File: src/rtl/mips_dp_pkg.sv
// Shared definitions for the pipelined MIPS datapath: default word width,
// select-width helper and the skid-buffer occupancy states.
package mips_dp_pkg;

    localparam int DATA_W = 32;

    typedef enum logic [1:0] {
        EMPTY = 2'd0,
        ONE   = 2'd1,
        FULL  = 2'd2
    } buf_state_t;

    // A binary select always needs at least one bit, even for a 1- or 2-way mux.
    function automatic int clog2_min1(input int n);
        return (n <= 2) ? 1 : $clog2(n);
    endfunction

endpackage

File: src/rtl/dp_skid_buffer.sv
// Two-entry valid/ready skid buffer with synchronous flush. in_ready is taken
// straight from registers, so there is no combinational path from out_ready.
module dp_skid_buffer
    import mips_dp_pkg::*;
#(
    parameter int W = DATA_W + 1
) (
    input  logic         clk,
    input  logic         rst_n,
    input  logic         flush,
    input  logic [W-1:0] in_data,
    input  logic         in_valid,
    output logic         in_ready,
    output logic [W-1:0] out_data,
    output logic         out_valid,
    input  logic         out_ready
);

    buf_state_t   state_q, state_d;
    logic [W-1:0] main_q, main_d;
    logic [W-1:0] skid_q, skid_d;
    logic         rdy_q;
    logic         accept, xfer;

    // rdy_q keeps in_ready low while reset is held and for the edge it is released on.
    assign in_ready  = rdy_q && (state_q != FULL);
    assign out_valid = (state_q != EMPTY);
    assign out_data  = main_q;
    assign accept    = in_valid && in_ready;
    assign xfer      = out_valid && out_ready;

    always_ff @(posedge clk or negedge rst_n) begin
        if (!rst_n) begin
            state_q <= EMPTY;
            rdy_q   <= 1'b0;
            main_q  <= '0;
        end else begin
            state_q <= state_d;
            rdy_q   <= 1'b1;
            main_q  <= main_d;
        end
    end

    // Skid contents are meaningless unless state_q is FULL, so they need no reset.
    always_ff @(posedge clk) begin
        skid_q <= skid_d;
    end

    always_comb begin
        state_d = state_q;
        main_d  = main_q;
        skid_d  = skid_q;
        if (flush) begin
            state_d = EMPTY;
        end else begin
            unique case (state_q)
                EMPTY: begin
                    if (accept) begin
                        main_d  = in_data;
                        state_d = ONE;
                    end
                end
                ONE: begin
                    if (accept && xfer) begin
                        main_d = in_data;
                    end else if (accept) begin
                        skid_d  = in_data;
                        state_d = FULL;
                    end else if (xfer) begin
                        state_d = EMPTY;
                    end
                end
                FULL: begin
                    if (xfer) begin
                        main_d  = skid_q;
                        state_d = ONE;
                    end
                end
                default: state_d = EMPTY;
            endcase
        end
    end

endmodule

File: src/rtl/mux_nx1_pipe.sv
// N:1 datapath multiplexer feeding a registered, back-pressurable skid buffer;
// sel_err is carried through the buffer alongside the selected word.
module mux_nx1_pipe
    import mips_dp_pkg::*;
#(
    parameter int WIDTH    = DATA_W,
    parameter int N_IN     = 3,
    parameter int SEL_W    = clog2_min1(N_IN),
    parameter bit ZERO_BAD = 1'b1
) (
    input  logic                  clk,
    input  logic                  rst_n,
    input  logic [N_IN*WIDTH-1:0] in_data,
    input  logic [SEL_W-1:0]      sel,
    input  logic                  in_valid,
    output logic                  in_ready,
    input  logic                  flush,
    output logic [WIDTH-1:0]      out_data,
    output logic                  out_valid,
    input  logic                  out_ready,
    output logic                  sel_err
);

    logic [WIDTH-1:0] chan [N_IN];
    logic [WIDTH-1:0] sel_word;
    logic             sel_hit;
    logic [WIDTH:0]   buf_out;

    for (genvar k = 0; k < N_IN; k++) begin : g_chan
        assign chan[k] = in_data[k*WIDTH +: WIDTH];
    end

    // A select that matches no channel falls back to zero or channel 0 and flags the word.
    always_comb begin
        sel_hit  = 1'b0;
        sel_word = ZERO_BAD ? '0 : chan[0];
        for (int k = 0; k < N_IN; k++) begin
            if (sel == SEL_W'(k)) begin
                sel_hit  = 1'b1;
                sel_word = chan[k];
            end
        end
    end

    dp_skid_buffer #(
        .W (WIDTH + 1)
    ) u_skid (
        .clk       (clk),
        .rst_n     (rst_n),
        .flush     (flush),
        .in_data   ({~sel_hit, sel_word}),
        .in_valid  (in_valid),
        .in_ready  (in_ready),
        .out_data  (buf_out),
        .out_valid (out_valid),
        .out_ready (out_ready)
    );

    assign sel_err  = buf_out[WIDTH];
    assign out_data = buf_out[WIDTH-1:0];

endmodule

File: config.mk
export PLATFORM = ihp-sg13g2
export DESIGN_NAME = mux_nx1_pipe
export DESIGN_NICKNAME = d
export VERILOG_FILES = /design/src/rtl/mips_dp_pkg.sv /design/src/rtl/dp_skid_buffer.sv /design/src/rtl/mux_nx1_pipe.sv
export SDC_FILE = /design/constraint.sdc
export NUM_CORES = 1
export LEC_CHECK = 0
export ABC_CLOCK_PERIOD_IN_PS = 1600
export BUFFER_PORTS_ARGS = -buffer_cell sg13g2_buf_4
export CAP_MARGIN = 20
export CORE_MARGIN = 24
export CORE_UTILIZATION = 40
export DETAILED_ROUTE_END_ITERATION = 6
export HOLD_SLACK_MARGIN = 0.08
export PLACE_DENSITY = 0.69
export SETUP_SLACK_MARGIN = 0.2
export SYNTH_ARGS = -nofsm -noshare
export SYNTH_HDL_FRONTEND = slang
export SYNTH_SLANG_ARGS = --single-unit
File: constraint.sdc
create_clock -name clk -period 1.6 [get_ports clk]
set_clock_uncertainty 0.05 [all_clocks]
set_input_delay 0.32 -clock clk [delete_from_list [all_inputs] [get_ports clk]]
set_output_delay 0.32 -clock clk [all_outputs]
set_load 0.02 [all_outputs]
Word level (Yosys, flattened, before mapping)
Index checks and enable logic that the tools add are counted.

Equality and inequality tests: 12. Muxes and demuxes: 17. Bitwise logic cells: 3. Reduce and logical (&&, ||, !) cells: 11.

Operators by type and width (number): 2-to-1 mux 33 bit (3); one-hot mux 33 bit (3 select lines) (1); 2-to-1 mux 32 bit (3); 2-to-1 mux 2 bit (6); AND reduction 4 bit (2); inequality test 2 x 1 -> 1 bit, second input constant (3); inequality test 3 x 2 -> 1 bit, second input constant (2); one-hot mux 2 bit (3 select lines) (1); AND reduction 5 bit (1); equality test 2 x 1 -> 1 bit, second input constant (2); equality test 2 bit, second input constant (2); logical AND 1 bit (4); zero test 2 bit (2); inequality test 4 x 2 -> 1 bit, second input constant (1); 2-to-1 mux 1 bit (3); inequality test 3 bit, second input constant (1); inverter 1 bit (3); nonzero test 3 bit (1); inequality test 2 bit, second input constant (1); nonzero test 2 bit (1).

Register bits: 69. Input bits: 103. Output and inout bits: 35. Logic and storage cells: 47.

Logic depth before layout (Yosys ltp)
Gate-level depths: netlist of run 1.

Depth in word-level cells: 7. Mapped depth: 6. Gate-level depth less buffers: 4.

Hierarchy
A second synthesis of run 1 with hierarchy kept.

Cells, all modules: 305. Area, all modules: 7234.0 µm².

By module, submodules not included: dp_skid_buffer (times used 1, cells an instance 197, area an instance 5543.0 µm², seq. area each 3380.2 µm²); mux_nx1_pipe (times used 1, cells an instance 108, area an instance 1691.0 µm², seq. area each 0.0 µm²).

Worst setup path before layout of run 1
Ideal clock, no wire load.

Path type: input to register. Start point: input port in_valid. End point: register u_skid.main_q[0] (netlist: u_skid.out_data[0]). Library setup time: 0.122 ns. Arrival: 1.063 ns. Required time: 1.428 ns. Path slack: 0.365 ns. Stages: 5. Path buffers: 1. Cell sequence: nand3b_1 -> a21o_1 -> a21oi_2 -> buf_8 -> mux2_1.

Word-level cells in the longest chain between the ends: 4. Elaborated cells between the ends (all ways): 5. Classes of those cells: 2 x eq/ne; 3 x reduce/logical.

RTL lines: start: declaration (line mux_nx1_pipe.sv:15) `input logic in_valid,`; logical AND 1 bit (*) (line dp_skid_buffer.sv:29) `assign accept = in_valid && in_ready;`; logical AND 1 bit (line dp_skid_buffer.sv:64) `if (accept && xfer) begin`; inequality test 2 x 1 -> 1 bit (no source line); AND reduction 5 bit (no source line) (*); end signal: assignment (line dp_skid_buffer.sv:40) `main_q <= main_d;`; end: declaration (line dp_skid_buffer.sv:20) `logic [W-1:0] main_q, main_d;`.

Mark *: on every way between the ends. The rest lies on a longest branch, timed or not. A chain may end at the register's enable or synchronous reset.

Final worst setup path of run 1
Start point: input port flush. End point: register u_skid.skid_q[8].

Word-level cells in the longest chain between the ends: 2.

RTL lines: start: declaration (line mux_nx1_pipe.sv:17) `input logic flush,`; inverter 1 bit (no source line); AND reduction 4 bit (no source line); end signal: assignment (line dp_skid_buffer.sv:46) `skid_q <= skid_d;`; end: declaration (line dp_skid_buffer.sv:21) `logic [W-1:0] skid_q, skid_d;`.

No other way between the ends.

==> results of run 1 <==
-- flip-flops by register name, summed over array words and instances (netlist names) --
register and flops:
u_skid.state_q 2, u_skid.skid_q 33, u_skid.out_data 33, u_skid.rdy_q 1
-- kinds of logic after synthesis --
logic type	count (synthesis)	share of synthesized area (%)
muxes	65	18.3
AOI/OAI and AO/OA	103	15.4
DFF	69	52.1
buffers and inverters	32	4.51
other	1	0.112
and+or+nand+nor	79	9.54
-- metrics by stage --
stage | cell area [µm²] | setup slack, ps | std cells
6_report | 9340 | 254 | 570
3_5_place_dp | 8870 | 98.3 | 541
5_1_grt | 9340 | 206 | 570
3_3_place_gp | 8870 | 150 | 541
4_1_cts | 9340 | 265 | 570
2_1_floorplan | 6720 | 365 | 382
-- power by group through the flow --
stage | logic, mW | clock network, mW | registers [mW]
after floorplan | 0.384 | 0 | 3.16
after global placement | 0.993 | 0 | 3.07
after detailed placement | 1.02 | 0 | 3.09
after CTS | 1.02 | 1.29 | 3.07
after global routing | 1.10 | 1.37 | 3.10
final | 1.01 | 1.27 | 3.06
-- per-layer routing --
metal / wire, µm / global-route usage (%)
Metal5: 0 / 0
Metal3: 6930 / 11.1
Metal2: 8840 / 18.7
Metal4: 285 / 0
-- how the worst max path moves through the flow --
stage	startpoint	cells past startpoint	slack, ps	end
after global placement	in_valid	7	150	u_skid.out_data[10]$_DFFE_PN0P_
after detailed placement	in_valid	7	100	u_skid.out_data[12]$_DFFE_PN0P_
after floorplan	in_valid	5	360	u_skid.out_data[0]$_DFFE_PN0P_
after global routing	u_skid.rdy_q$_DFF_PN0_	6	210	u_skid.skid_q[8]$_DFFE_PP_
after CTS	u_skid.rdy_q$_DFF_PN0_	6	270	u_skid.out_data[12]$_DFFE_PN0P_
final	flush	7	250	u_skid.skid_q[8]$_DFFE_PP_
-- cell usage in the layout (no fill, tap or decap), drive strengths merged --
cell | Yosys | layout
buf | 28 | 204
dfrbpq | 69 | 69
a21oi | 66 | 66
nor2 | 65 | 65
mux2 | 65 | 65
tiehi | 1 | 34
a22oi | 32 | 32
inv | 4 | 15
o21ai | 4 | 4
and2 | 3 | 3
nand3 | 3 | 3
nand2 | 2 | 2
nand2b | 1 | 1
nand3b | 1 | 1
nor4 | 1 | 1
nor2b | 1 | 1
a21o | 1 | 1
nor3 | 1 | 1
and3 | 1 | 1
dlygate4sd3 | 0 | 1
-- worst min-delay path: cells and delay by family --
kind | cells | cell delay [ps]
AOI/OAI and AO/OA | 1 | 40
buffers and inverters | 1 | 60
and+or+nand+nor | 1 | 40
-- layout make-up --
class	instances	area, µm²	share of cell area, %
timing repair buffer	188	2440	26.1
clock buffer	17	392	4.19
tie	34	247	2.64
clock inverter	11	59.9	0.641
multi-input combinational	247	2810	30.0
sequential	69	3380	36.2
inverter	4	21.8	0.233
-- repair_timing --
action,4_1_cts,5_1_grt
hold buffers,1,0
endpoints found under the hold margin,1,0
setup buffers,0,0
resized for setup,0,1
setup endpoints to repair,0,6
==> impl_results.html, run 1 <==
<table>
<tr><th>Metric</th><th>Value</th></tr>
<tr><th colspan="2">Pwr</th></tr>
<tr><td>Static Leak</td><td>around 500 nW</td></tr>
<tr><td>P per Cell Area</td><td>571 nW/µm²</td></tr>
<tr><td>Largest voltage drop on the vdd net</td><td>7160 µV</td></tr>
<tr><td>Sum of internal, switching and leakage power</td><td>5.34 mW</td></tr>
<tr><td>P_sw</td><td>1.07 mW</td></tr>
<tr><td>Cell Int Power</td><td>4.26 mW</td></tr>
<tr><td>Switching share of total power</td><td>20.1%</td></tr>
<tr><td>Sequential cell fraction of total power</td><td>57.3%</td></tr>
<tr><td>Relative contribution of combinational cells to total power</td><td>18.9%</td></tr>
<tr><td>Clock power frac</td><td>about a quarter</td></tr>
<tr><th colspan="2">Worst setup path</th></tr>
<tr><td>Maximum fanout count along the critical path</td><td>8</td></tr>
<tr><td>Worst reg2reg path depth</td><td>6</td></tr>
<tr><td>Kind of cell adding the most delay to the critical path</td><td>buffers and inverters</td></tr>
<tr><td>RR Startpoint</td><td>u_skid.state_q[1]$_DFFE_PN0P_</td></tr>
<tr><td>Buf+Inv Stages, Crit Path</td><td>4</td></tr>
<tr><td>Nature of the critical path endpoint</td><td>flip-flop</td></tr>
<tr><td>Worst Path Arrival</td><td>1490 ps</td></tr>
<tr><td>Register-to-register path setup slack</td><td>310 ps</td></tr>
<tr><td>Launching element type of the critical path</td><td>input port</td></tr>
<tr><td>Data required, critical path</td><td>around 1800 ps</td></tr>
<tr><td>R2r endpoint</td><td>u_skid.out_data[12]$_DFFE_PN0P_</td></tr>
<tr><td>Type of the worst setup path</td><td>input port to flip-flop</td></tr>
<tr><td>Slowest stage cell, crit path</td><td>dlygate4sd3_1</td></tr>
<tr><td>Series of cell instances along the critical path</td><td>dlygate4sd3_1, buf_4, nor4_2, buf_2, buf_1, nor2_1, a21oi_1</td></tr>
<tr><td>Biggest cell delay along the critical path</td><td>360 ps</td></tr>
<tr><th colspan="2">Run status</th></tr>
<tr><td>Violations in the final reports</td><td>max-fanout violations</td></tr>
<tr><td>Result of the run</td><td>finished, violations left</td></tr>
<tr><th colspan="2">Synthesis</th></tr>
<tr><td>Synth Cell Area</td><td>6480 µm²</td></tr>
<tr><td>Area leader, netlist</td><td>dfrbpq_1</td></tr>
<tr><td>Cell variety after synth</td><td>23</td></tr>
<tr><td>Yosys warning total</td><td>1</td></tr>
<tr><td>Portion of the post-synthesis area used by sequential elements</td><td>52.1%</td></tr>
<tr><td>Share of Yosys cell area claimed by the top area cell type</td><td>52.1%</td></tr>
<tr><td>Post-Synthesis Cells</td><td>349</td></tr>
<tr><td>Most numerous cell types in the synthesized netlist</td><td>dfrbpq_1 (69), a21oi_1 (65), nor2_1 (65)</td></tr>
<tr><td>Most instantiated library cell after synthesis</td><td>dfrbpq_1</td></tr>
<tr><td>Top flip-flop cell by instance count after synthesis</td><td>dfrbpq_1</td></tr>
<tr><td>Leading cell types by total area after synthesis</td><td>dfrbpq_1 (52%), mux2_1 (17%), a21oi_1 (9.1%), nor2_1 (7.3%), a22oi_1 (5.4%)</td></tr>
<tr><td>Register bit count reported by yosys</td><td>69</td></tr>
<tr><td>Mean area per synthesized cell</td><td>18.6 µm²</td></tr>
<tr><th colspan="2">Layout</th></tr>
<tr><td>Utilization of the core after routing</td><td>58.9%</td></tr>
<tr><td>Fillcell total</td><td>823</td></tr>
<tr><td>Share of final-layout standard cells stronger than drive strength 1</td><td>30.4%</td></tr>
<tr><td>Synthesis-to-layout area growth</td><td>44.1%</td></tr>
<tr><td>Number of nets in the finished design</td><td>664</td></tr>
<tr><td>Antenna cell count</td><td>0</td></tr>
<tr><th colspan="2">STA</th></tr>
<tr><td>Max-fanout violation count</td><td>1</td></tr>
<tr><td>Post-Route Setup TNS</td><td>0 ps</td></tr>
<tr><td>Max Slew Vio Count</td><td>0</td></tr>
<tr><td>Final-layout worst hold slack</td><td>about 120 ps</td></tr>
<tr><td>Measured slew at the worst slew-check pin</td><td>244 ps</td></tr>
<tr><td>Period utilisation layout</td><td>84.1%</td></tr>
<tr><td>Number of hold-slack violations in the final timing report</td><td>0</td></tr>
<tr><td>Highest attainable clock frequency</td><td>743 MHz</td></tr>
<tr><td>Worst-case headroom to the max-slew limit</td><td>90.3%</td></tr>
<tr><td>RSZ-0062 raised after global routing</td><td>no</td></tr>
<tr><td>Minimum clock period after layout</td><td>1350 ps</td></tr>
<tr><td>Setup violators final</td><td>0</td></tr>
<tr><th colspan="2">Die</th></tr>
<tr><td>Core outline area</td><td>15900 µm²</td></tr>
<tr><td>Die Footprint</td><td>30700 µm²</td></tr>
<tr><td>Initial core utilization</td><td>40.9%</td></tr>
<tr><td>Height of the die</td><td>175 µm</td></tr>
<tr><td>Die Wd</td><td>175 µm</td></tr>
<tr><td>Top-level port count</td><td>138</td></tr>
<tr><td>Placement Rows</td><td>33</td></tr>
<tr><td>TAP cells</td><td>0</td></tr>
<tr><th colspan="2">Clocking</th></tr>
<tr><td>Clk Latency, worst-skew pair</td><td>330 ps</td></tr>
<tr><td>Clock edge transition at the registers on the reported setup and hold paths</td><td>30 ps</td></tr>
<tr><td>CTS tree</td><td>done</td></tr>
<tr><td>H-Tree Depth</td><td>4</td></tr>
<tr><td>Maximum buffer depth of the clock tree</td><td>2</td></tr>
<tr><td>Number of clock sinks</td><td>69</td></tr>
<tr><td>Number of buffers created by CTS</td><td>17</td></tr>
<tr><td>Root Buffer</td><td>buf_4</td></tr>
<tr><th colspan="2">Placed design</th></tr>
<tr><td>Gpl congestion</td><td>0.582</td></tr>
<tr><td>Number of buffer cells added on primary ports</td><td>137</td></tr>
<tr><td>Total half-perimeter wirelength after legalization and detailed placement</td><td>13600 µm</td></tr>
<tr><th colspan="2">Worst hold path</th></tr>
<tr><td>WHS Endpoint</td><td>u_skid.skid_q[32]$_DFFE_PP_</td></tr>
<tr><td>Hold Crit Depth</td><td>3</td></tr>
<tr><td>HP Start</td><td>sel[0]</td></tr>
<tr><td>Tightest Hold Check Type</td><td>input port to flip-flop</td></tr>
<tr><th colspan="2">Detailed routing</th></tr>
<tr><td>Via density per instance</td><td>approximately 5.5</td></tr>
<tr><td>Pre-antenna DRT Iters</td><td>4</td></tr>
<tr><td>First DRT Iteration DRCs</td><td>191</td></tr>
<tr><td>Residual antenna-violating net count after detailed routing</td><td>0</td></tr>
<tr><td>Detailed-route wire length per cell</td><td>28.2 µm</td></tr>
<tr><td>Aggregate routed wire length</td><td>16000 µm</td></tr>
<tr><td>Vias after detailed routing</td><td>3151</td></tr>
<tr><td>DRC errors left</td><td>0</td></tr>
<tr><th colspan="2">GRT</th></tr>
<tr><td>Largest net degree at the start of global routing</td><td>17</td></tr>
<tr><td>All-layer global routing usage</td><td>7.23%</td></tr>
<tr><td>Grt ovf</td><td>0</td></tr>
<tr><td>Antenna violations before repair</td><td>0</td></tr>
<tr><td>First-pass GRT wire length</td><td>24500 µm</td></tr>
<tr><td>Via count of the first global-routing pass</td><td>3384</td></tr>
<tr><th colspan="2">Flow run</th></tr>
<tr><td>Number of violations of the max-capacitance limit</td><td>0</td></tr>
</table>
Note: power is estimated with default switching activity, not from simulation.
==> inputs of run 2 (changes only) <==
--- a/config.mk
+++ b/config.mk
@@ -5,14 +5,14 @@
 export SDC_FILE = /design/constraint.sdc
 export NUM_CORES = 1
 export LEC_CHECK = 0
-export ABC_CLOCK_PERIOD_IN_PS = 1600
+export ABC_CLOCK_PERIOD_IN_PS = 1200
 export BUFFER_PORTS_ARGS = -buffer_cell sg13g2_buf_4
 export CAP_MARGIN = 20
 export CORE_MARGIN = 24
 export CORE_UTILIZATION = 40
 export DETAILED_ROUTE_END_ITERATION = 6
 export HOLD_SLACK_MARGIN = 0.08
-export PLACE_DENSITY = 0.69
+export PLACE_DENSITY = 0.72
 export SETUP_SLACK_MARGIN = 0.2
 export SYNTH_ARGS = -nofsm -noshare
 export SYNTH_HDL_FRONTEND = slang
==> constraint.sdc (replaced) <==
create_clock -name clk -period 1.2 [get_ports clk]
set_clock_uncertainty 0.05 [all_clocks]
set_input_delay 0.24 -clock clk [delete_from_list [all_inputs] [get_ports clk]]
set_output_delay 0.24 -clock clk [all_outputs]
set_load 0.02 [all_outputs]
==> impl_results.html, run 2 (synthesis results as in run 1) <==
<table>
<tr><th>Metric</th><th>Value</th></tr>
<tr><th colspan="2">Worst setup path</th></tr>
<tr><td>Slowest stage cell, crit path</td><td>dfrbpq_2</td></tr>
<tr><td>Data required, critical path</td><td>around 1400 ps</td></tr>
<tr><td>Buf+Inv Stages, Crit Path</td><td>3</td></tr>
<tr><td>Biggest cell delay along the critical path</td><td>200 ps</td></tr>
<tr><td>Series of cell instances along the critical path</td><td>nand3b_1, buf_1, a21o_1, a21oi_2, buf_8, buf_16, mux2_2</td></tr>
<tr><td>RR Startpoint</td><td>u_skid.state_q[1]$_DFFE_PN0P_</td></tr>
<tr><td>Register-to-register path setup slack</td><td>about 6.3 ps</td></tr>
<tr><td>Maximum fanout count along the critical path</td><td>8</td></tr>
<tr><td>Worst Path Arrival</td><td>around 1400 ps</td></tr>
<tr><td>Launching element type of the critical path</td><td>flip-flop</td></tr>
<tr><td>R2r endpoint</td><td>u_skid.out_data[23]$_DFFE_PN0P_</td></tr>
<tr><td>Kind of cell adding the most delay to the critical path</td><td>buffers and inverters</td></tr>
<tr><td>Type of the worst setup path</td><td>flip-flop to flip-flop</td></tr>
<tr><td>Worst reg2reg path depth</td><td>7</td></tr>
<tr><td>Nature of the critical path endpoint</td><td>flip-flop</td></tr>
<tr><th colspan="2">Pwr</th></tr>
<tr><td>P_sw</td><td>1.56 mW</td></tr>
<tr><td>Switching share of total power</td><td>21.1%</td></tr>
<tr><td>Relative contribution of combinational cells to total power</td><td>21.3%</td></tr>
<tr><td>Clock power frac</td><td>22.9%</td></tr>
<tr><td>Largest voltage drop on the vdd net</td><td>7600 µV</td></tr>
<tr><td>Static Leak</td><td>between 400 and 500 nW</td></tr>
<tr><td>Sum of internal, switching and leakage power</td><td>7.39 mW</td></tr>
<tr><td>Cell Int Power</td><td>5.83 mW</td></tr>
<tr><td>Sequential cell fraction of total power</td><td>55.8%</td></tr>
<tr><td>P per Cell Area</td><td>680 nW/µm²</td></tr>
<tr><th colspan="2">Die</th></tr>
<tr><td>Initial core utilization</td><td>40.9%</td></tr>
<tr><td>Height of the die</td><td>between 150 and 200 µm</td></tr>
<tr><td>Die Footprint</td><td>between 30000 and 40000 µm²</td></tr>
<tr><td>Placement Rows</td><td>33</td></tr>
<tr><td>Die Wd</td><td>175 µm</td></tr>
<tr><td>Top-level port count</td><td>138</td></tr>
<tr><td>Core outline area</td><td>15900 µm²</td></tr>
<tr><td>TAP cells</td><td>0</td></tr>
<tr><th colspan="2">Detailed routing</th></tr>
<tr><td>Via density per instance</td><td>5.48</td></tr>
<tr><td>Detailed-route wire length per cell</td><td>approximately 28 µm</td></tr>
<tr><td>First DRT Iteration DRCs</td><td>190</td></tr>
<tr><td>Metal4 wirelength from detailed routing</td><td>308 µm</td></tr>
<tr><td>Pre-antenna DRT Iters</td><td>4</td></tr>
<tr><td>Metal2 Routed Length</td><td>~10000 µm</td></tr>
<tr><td>DRC errors left</td><td>0</td></tr>
<tr><td>Aggregate routed wire length</td><td>approximately 18000 µm</td></tr>
<tr><td>Total Metal3 wirelength after detailed routing</td><td>7550 µm</td></tr>
<tr><td>Residual antenna-violating net count after detailed routing</td><td>0</td></tr>
<tr><td>Vias after detailed routing</td><td>around 3500</td></tr>
<tr><th colspan="2">Placed design</th></tr>
<tr><td>DP Area</td><td>a little over 9000 µm²</td></tr>
<tr><td>Cell Count Post-Placement</td><td>between 500 and 600</td></tr>
<tr><td>Gpl congestion</td><td>0.597</td></tr>
<tr><td>Number of buffer cells added on primary ports</td><td>137</td></tr>
<tr><td>Total half-perimeter wirelength after legalization and detailed placement</td><td>13600 µm</td></tr>
<tr><th colspan="2">Run status</th></tr>
<tr><td>Result of the run</td><td>finished, violations left</td></tr>
<tr><td>Violations in the final reports</td><td>max-fanout violations</td></tr>
<tr><th colspan="2">GRT</th></tr>
<tr><td>First-pass GRT wire length</td><td>26200 µm</td></tr>
<tr><td>Antenna violations before repair</td><td>0</td></tr>
<tr><td>Via count of the first global-routing pass</td><td>3673</td></tr>
<tr><td>Largest net degree at the start of global routing</td><td>17</td></tr>
<tr><td>All-layer global routing usage</td><td>about 7.8%</td></tr>
<tr><td>Grt ovf</td><td>0</td></tr>
<tr><th colspan="2">Layout</th></tr>
<tr><td>Antenna cell count</td><td>0</td></tr>
<tr><td>Fillcell total</td><td>668</td></tr>
<tr><td>Commonest cells after routing, fill and taps aside</td><td>buf_4 (142), dfrbpq_1 (66), buf_1 (64)</td></tr>
<tr><td>Number of nets in the finished design</td><td>727</td></tr>
<tr><td>Number of non-filler instances in the completed layout</td><td>633</td></tr>
<tr><td>Most frequent standard cell in the layout excluding fill and tap cells</td><td>buf_4</td></tr>
<tr><td>Multi-input combinational cell area</td><td>about 3000 µm²</td></tr>
<tr><td>Final design area excluding fillers</td><td>10900 µm²</td></tr>
<tr><td>Storage cell area</td><td>around 3400 µm²</td></tr>
<tr><td>Share of final-layout standard cells stronger than drive strength 1</td><td>43.0%</td></tr>
<tr><td>Synthesis-to-layout area growth</td><td>67.5%</td></tr>
<tr><th colspan="2">STA</th></tr>
<tr><td>Max Slew Vio Count</td><td>0</td></tr>
<tr><td>Max-fanout violation count</td><td>1</td></tr>
<tr><td>Post-Route Setup TNS</td><td>0 ps</td></tr>
<tr><td>Minimum clock period after layout</td><td>~1200 ps</td></tr>
<tr><td>Setup violators final</td><td>0</td></tr>
<tr><td>Measured slew at the worst slew-check pin</td><td>211 ps</td></tr>
<tr><td>Final-layout worst hold slack</td><td>137 ps</td></tr>
<tr><td>Period utilisation layout</td><td>99.5%</td></tr>
<tr><td>Highest attainable clock frequency</td><td>838 MHz</td></tr>
<tr><td>RSZ-0062 raised after global routing</td><td>yes</td></tr>
<tr><td>Worst-case headroom to the max-slew limit</td><td>91.6%</td></tr>
<tr><td>Number of hold-slack violations in the final timing report</td><td>0</td></tr>
<tr><th colspan="2">Worst hold path</th></tr>
<tr><td>Hold Crit Depth</td><td>4</td></tr>
<tr><td>HP Start</td><td>sel[0]</td></tr>
<tr><td>WHS Endpoint</td><td>u_skid.skid_q[32]$_DFFE_PP_</td></tr>
<tr><td>Tightest Hold Check Type</td><td>input port to flip-flop</td></tr>
<tr><th colspan="2">Clocking</th></tr>
<tr><td>Clock edge transition at the registers on the reported setup and hold paths</td><td>about 30 ps</td></tr>
<tr><td>Root Buffer</td><td>buf_4</td></tr>
<tr><td>Clk Latency, worst-skew pair</td><td>330 ps</td></tr>
<tr><td>Number of buffers created by CTS</td><td>17</td></tr>
<tr><td>Number of clock sinks</td><td>69</td></tr>
<tr><td>H-Tree Depth</td><td>4</td></tr>
<tr><td>CTS tree</td><td>done</td></tr>
<tr><td>Maximum buffer depth of the clock tree</td><td>2</td></tr>
<tr><th colspan="2">Flow run</th></tr>
<tr><td>Number of violations of the max-capacitance limit</td><td>0</td></tr>
</table>
## run 2: cell count changes in the layout (fill, tap and decap cells not counted), moves of 11 or more
| cell | previous run | this run |
|---|---|---|
| a21oi_1 | 65 | 39 |
| a21oi_2 | 1 | 27 |
| buf_1 | 37 | 64 |
| buf_16 | 0 | 15 |
| buf_8 | 18 | 29 |
| nor2_1 | 65 | 34 |
| nor2_2 | 0 | 31 |
## run 2: routing by layer
metal / share of wire [%] / GRT usage (%) / vias up
Metal5: 0 / 0 / -
Metal4: 1.7 / 0.219 / 0
Metal3: 42 / 12.1 / 90
Metal2: 56 / 19.6 / 1548
Metal1: - / - / 1828
## run 2: power groups by stage
stage               Clock [mW]  Combinational, mW  Sequential, mW
floorplan                    0              0.523            4.22
global placement             0               1.38            4.12
detailed placement           0               1.42            4.13
CTS                       1.72               1.52            4.12
global route              1.82               1.70            4.18
finish                    1.69               1.57            4.13
## run 2: cell type report
class,instances,area share [%]
repair buffers,251,33.9
flip-flops and latches,69,31.2
multi-input cells,247,28.3
clock buffers,17,3.61
tie cells,34,2.27
clock inverters,11,0.551
inverters,4,0.234
## run 2: tightest hold or removal path, cell delays in order
cell,delay [ps]
buf_4,60
buf_1,80
nand3_1,50
o21ai_1,50
## run 2: how the worst max path moves through the flow
stage                                        startpoint                               to  slack (ps)  cells past startpoint
after global routing      u_skid.state_q[1]$_DFFE_PN0P_   u_skid.out_data[9]$_DFFE_PN0P_         -40                      7
after CTS                 u_skid.state_q[0]$_DFFE_PN0P_                         in_ready         0.8                      4
final                     u_skid.state_q[1]$_DFFE_PN0P_  u_skid.out_data[23]$_DFFE_PN0P_           6                      7
after detailed placement                       in_valid       u_skid.skid_q[4]$_DFFE_PP_        -250                      9
after floorplan                                in_valid   u_skid.out_data[0]$_DFFE_PN0P_          50                      5
after global placement                         in_valid      u_skid.skid_q[20]$_DFFE_PP_         -50                      8
## run 2: per-stage QoR
stage                     setup WS [ps]  util [%]
after floorplan                    52.8         -
after detailed placement           -247      58.7
final                              6.28      68.5
after global routing              -42.4      68.5
after CTS                         0.790      66.3
after global placement            -54.8      58.7
## run 2: repair_timing
action	in CTS	in global routing
setup buffers	24	4
gates resized for setup	78	34
hold buffers	2	1
pin swaps	5	3
endpoints found under the setup margin	68	68
hold endpoints to repair	2	1
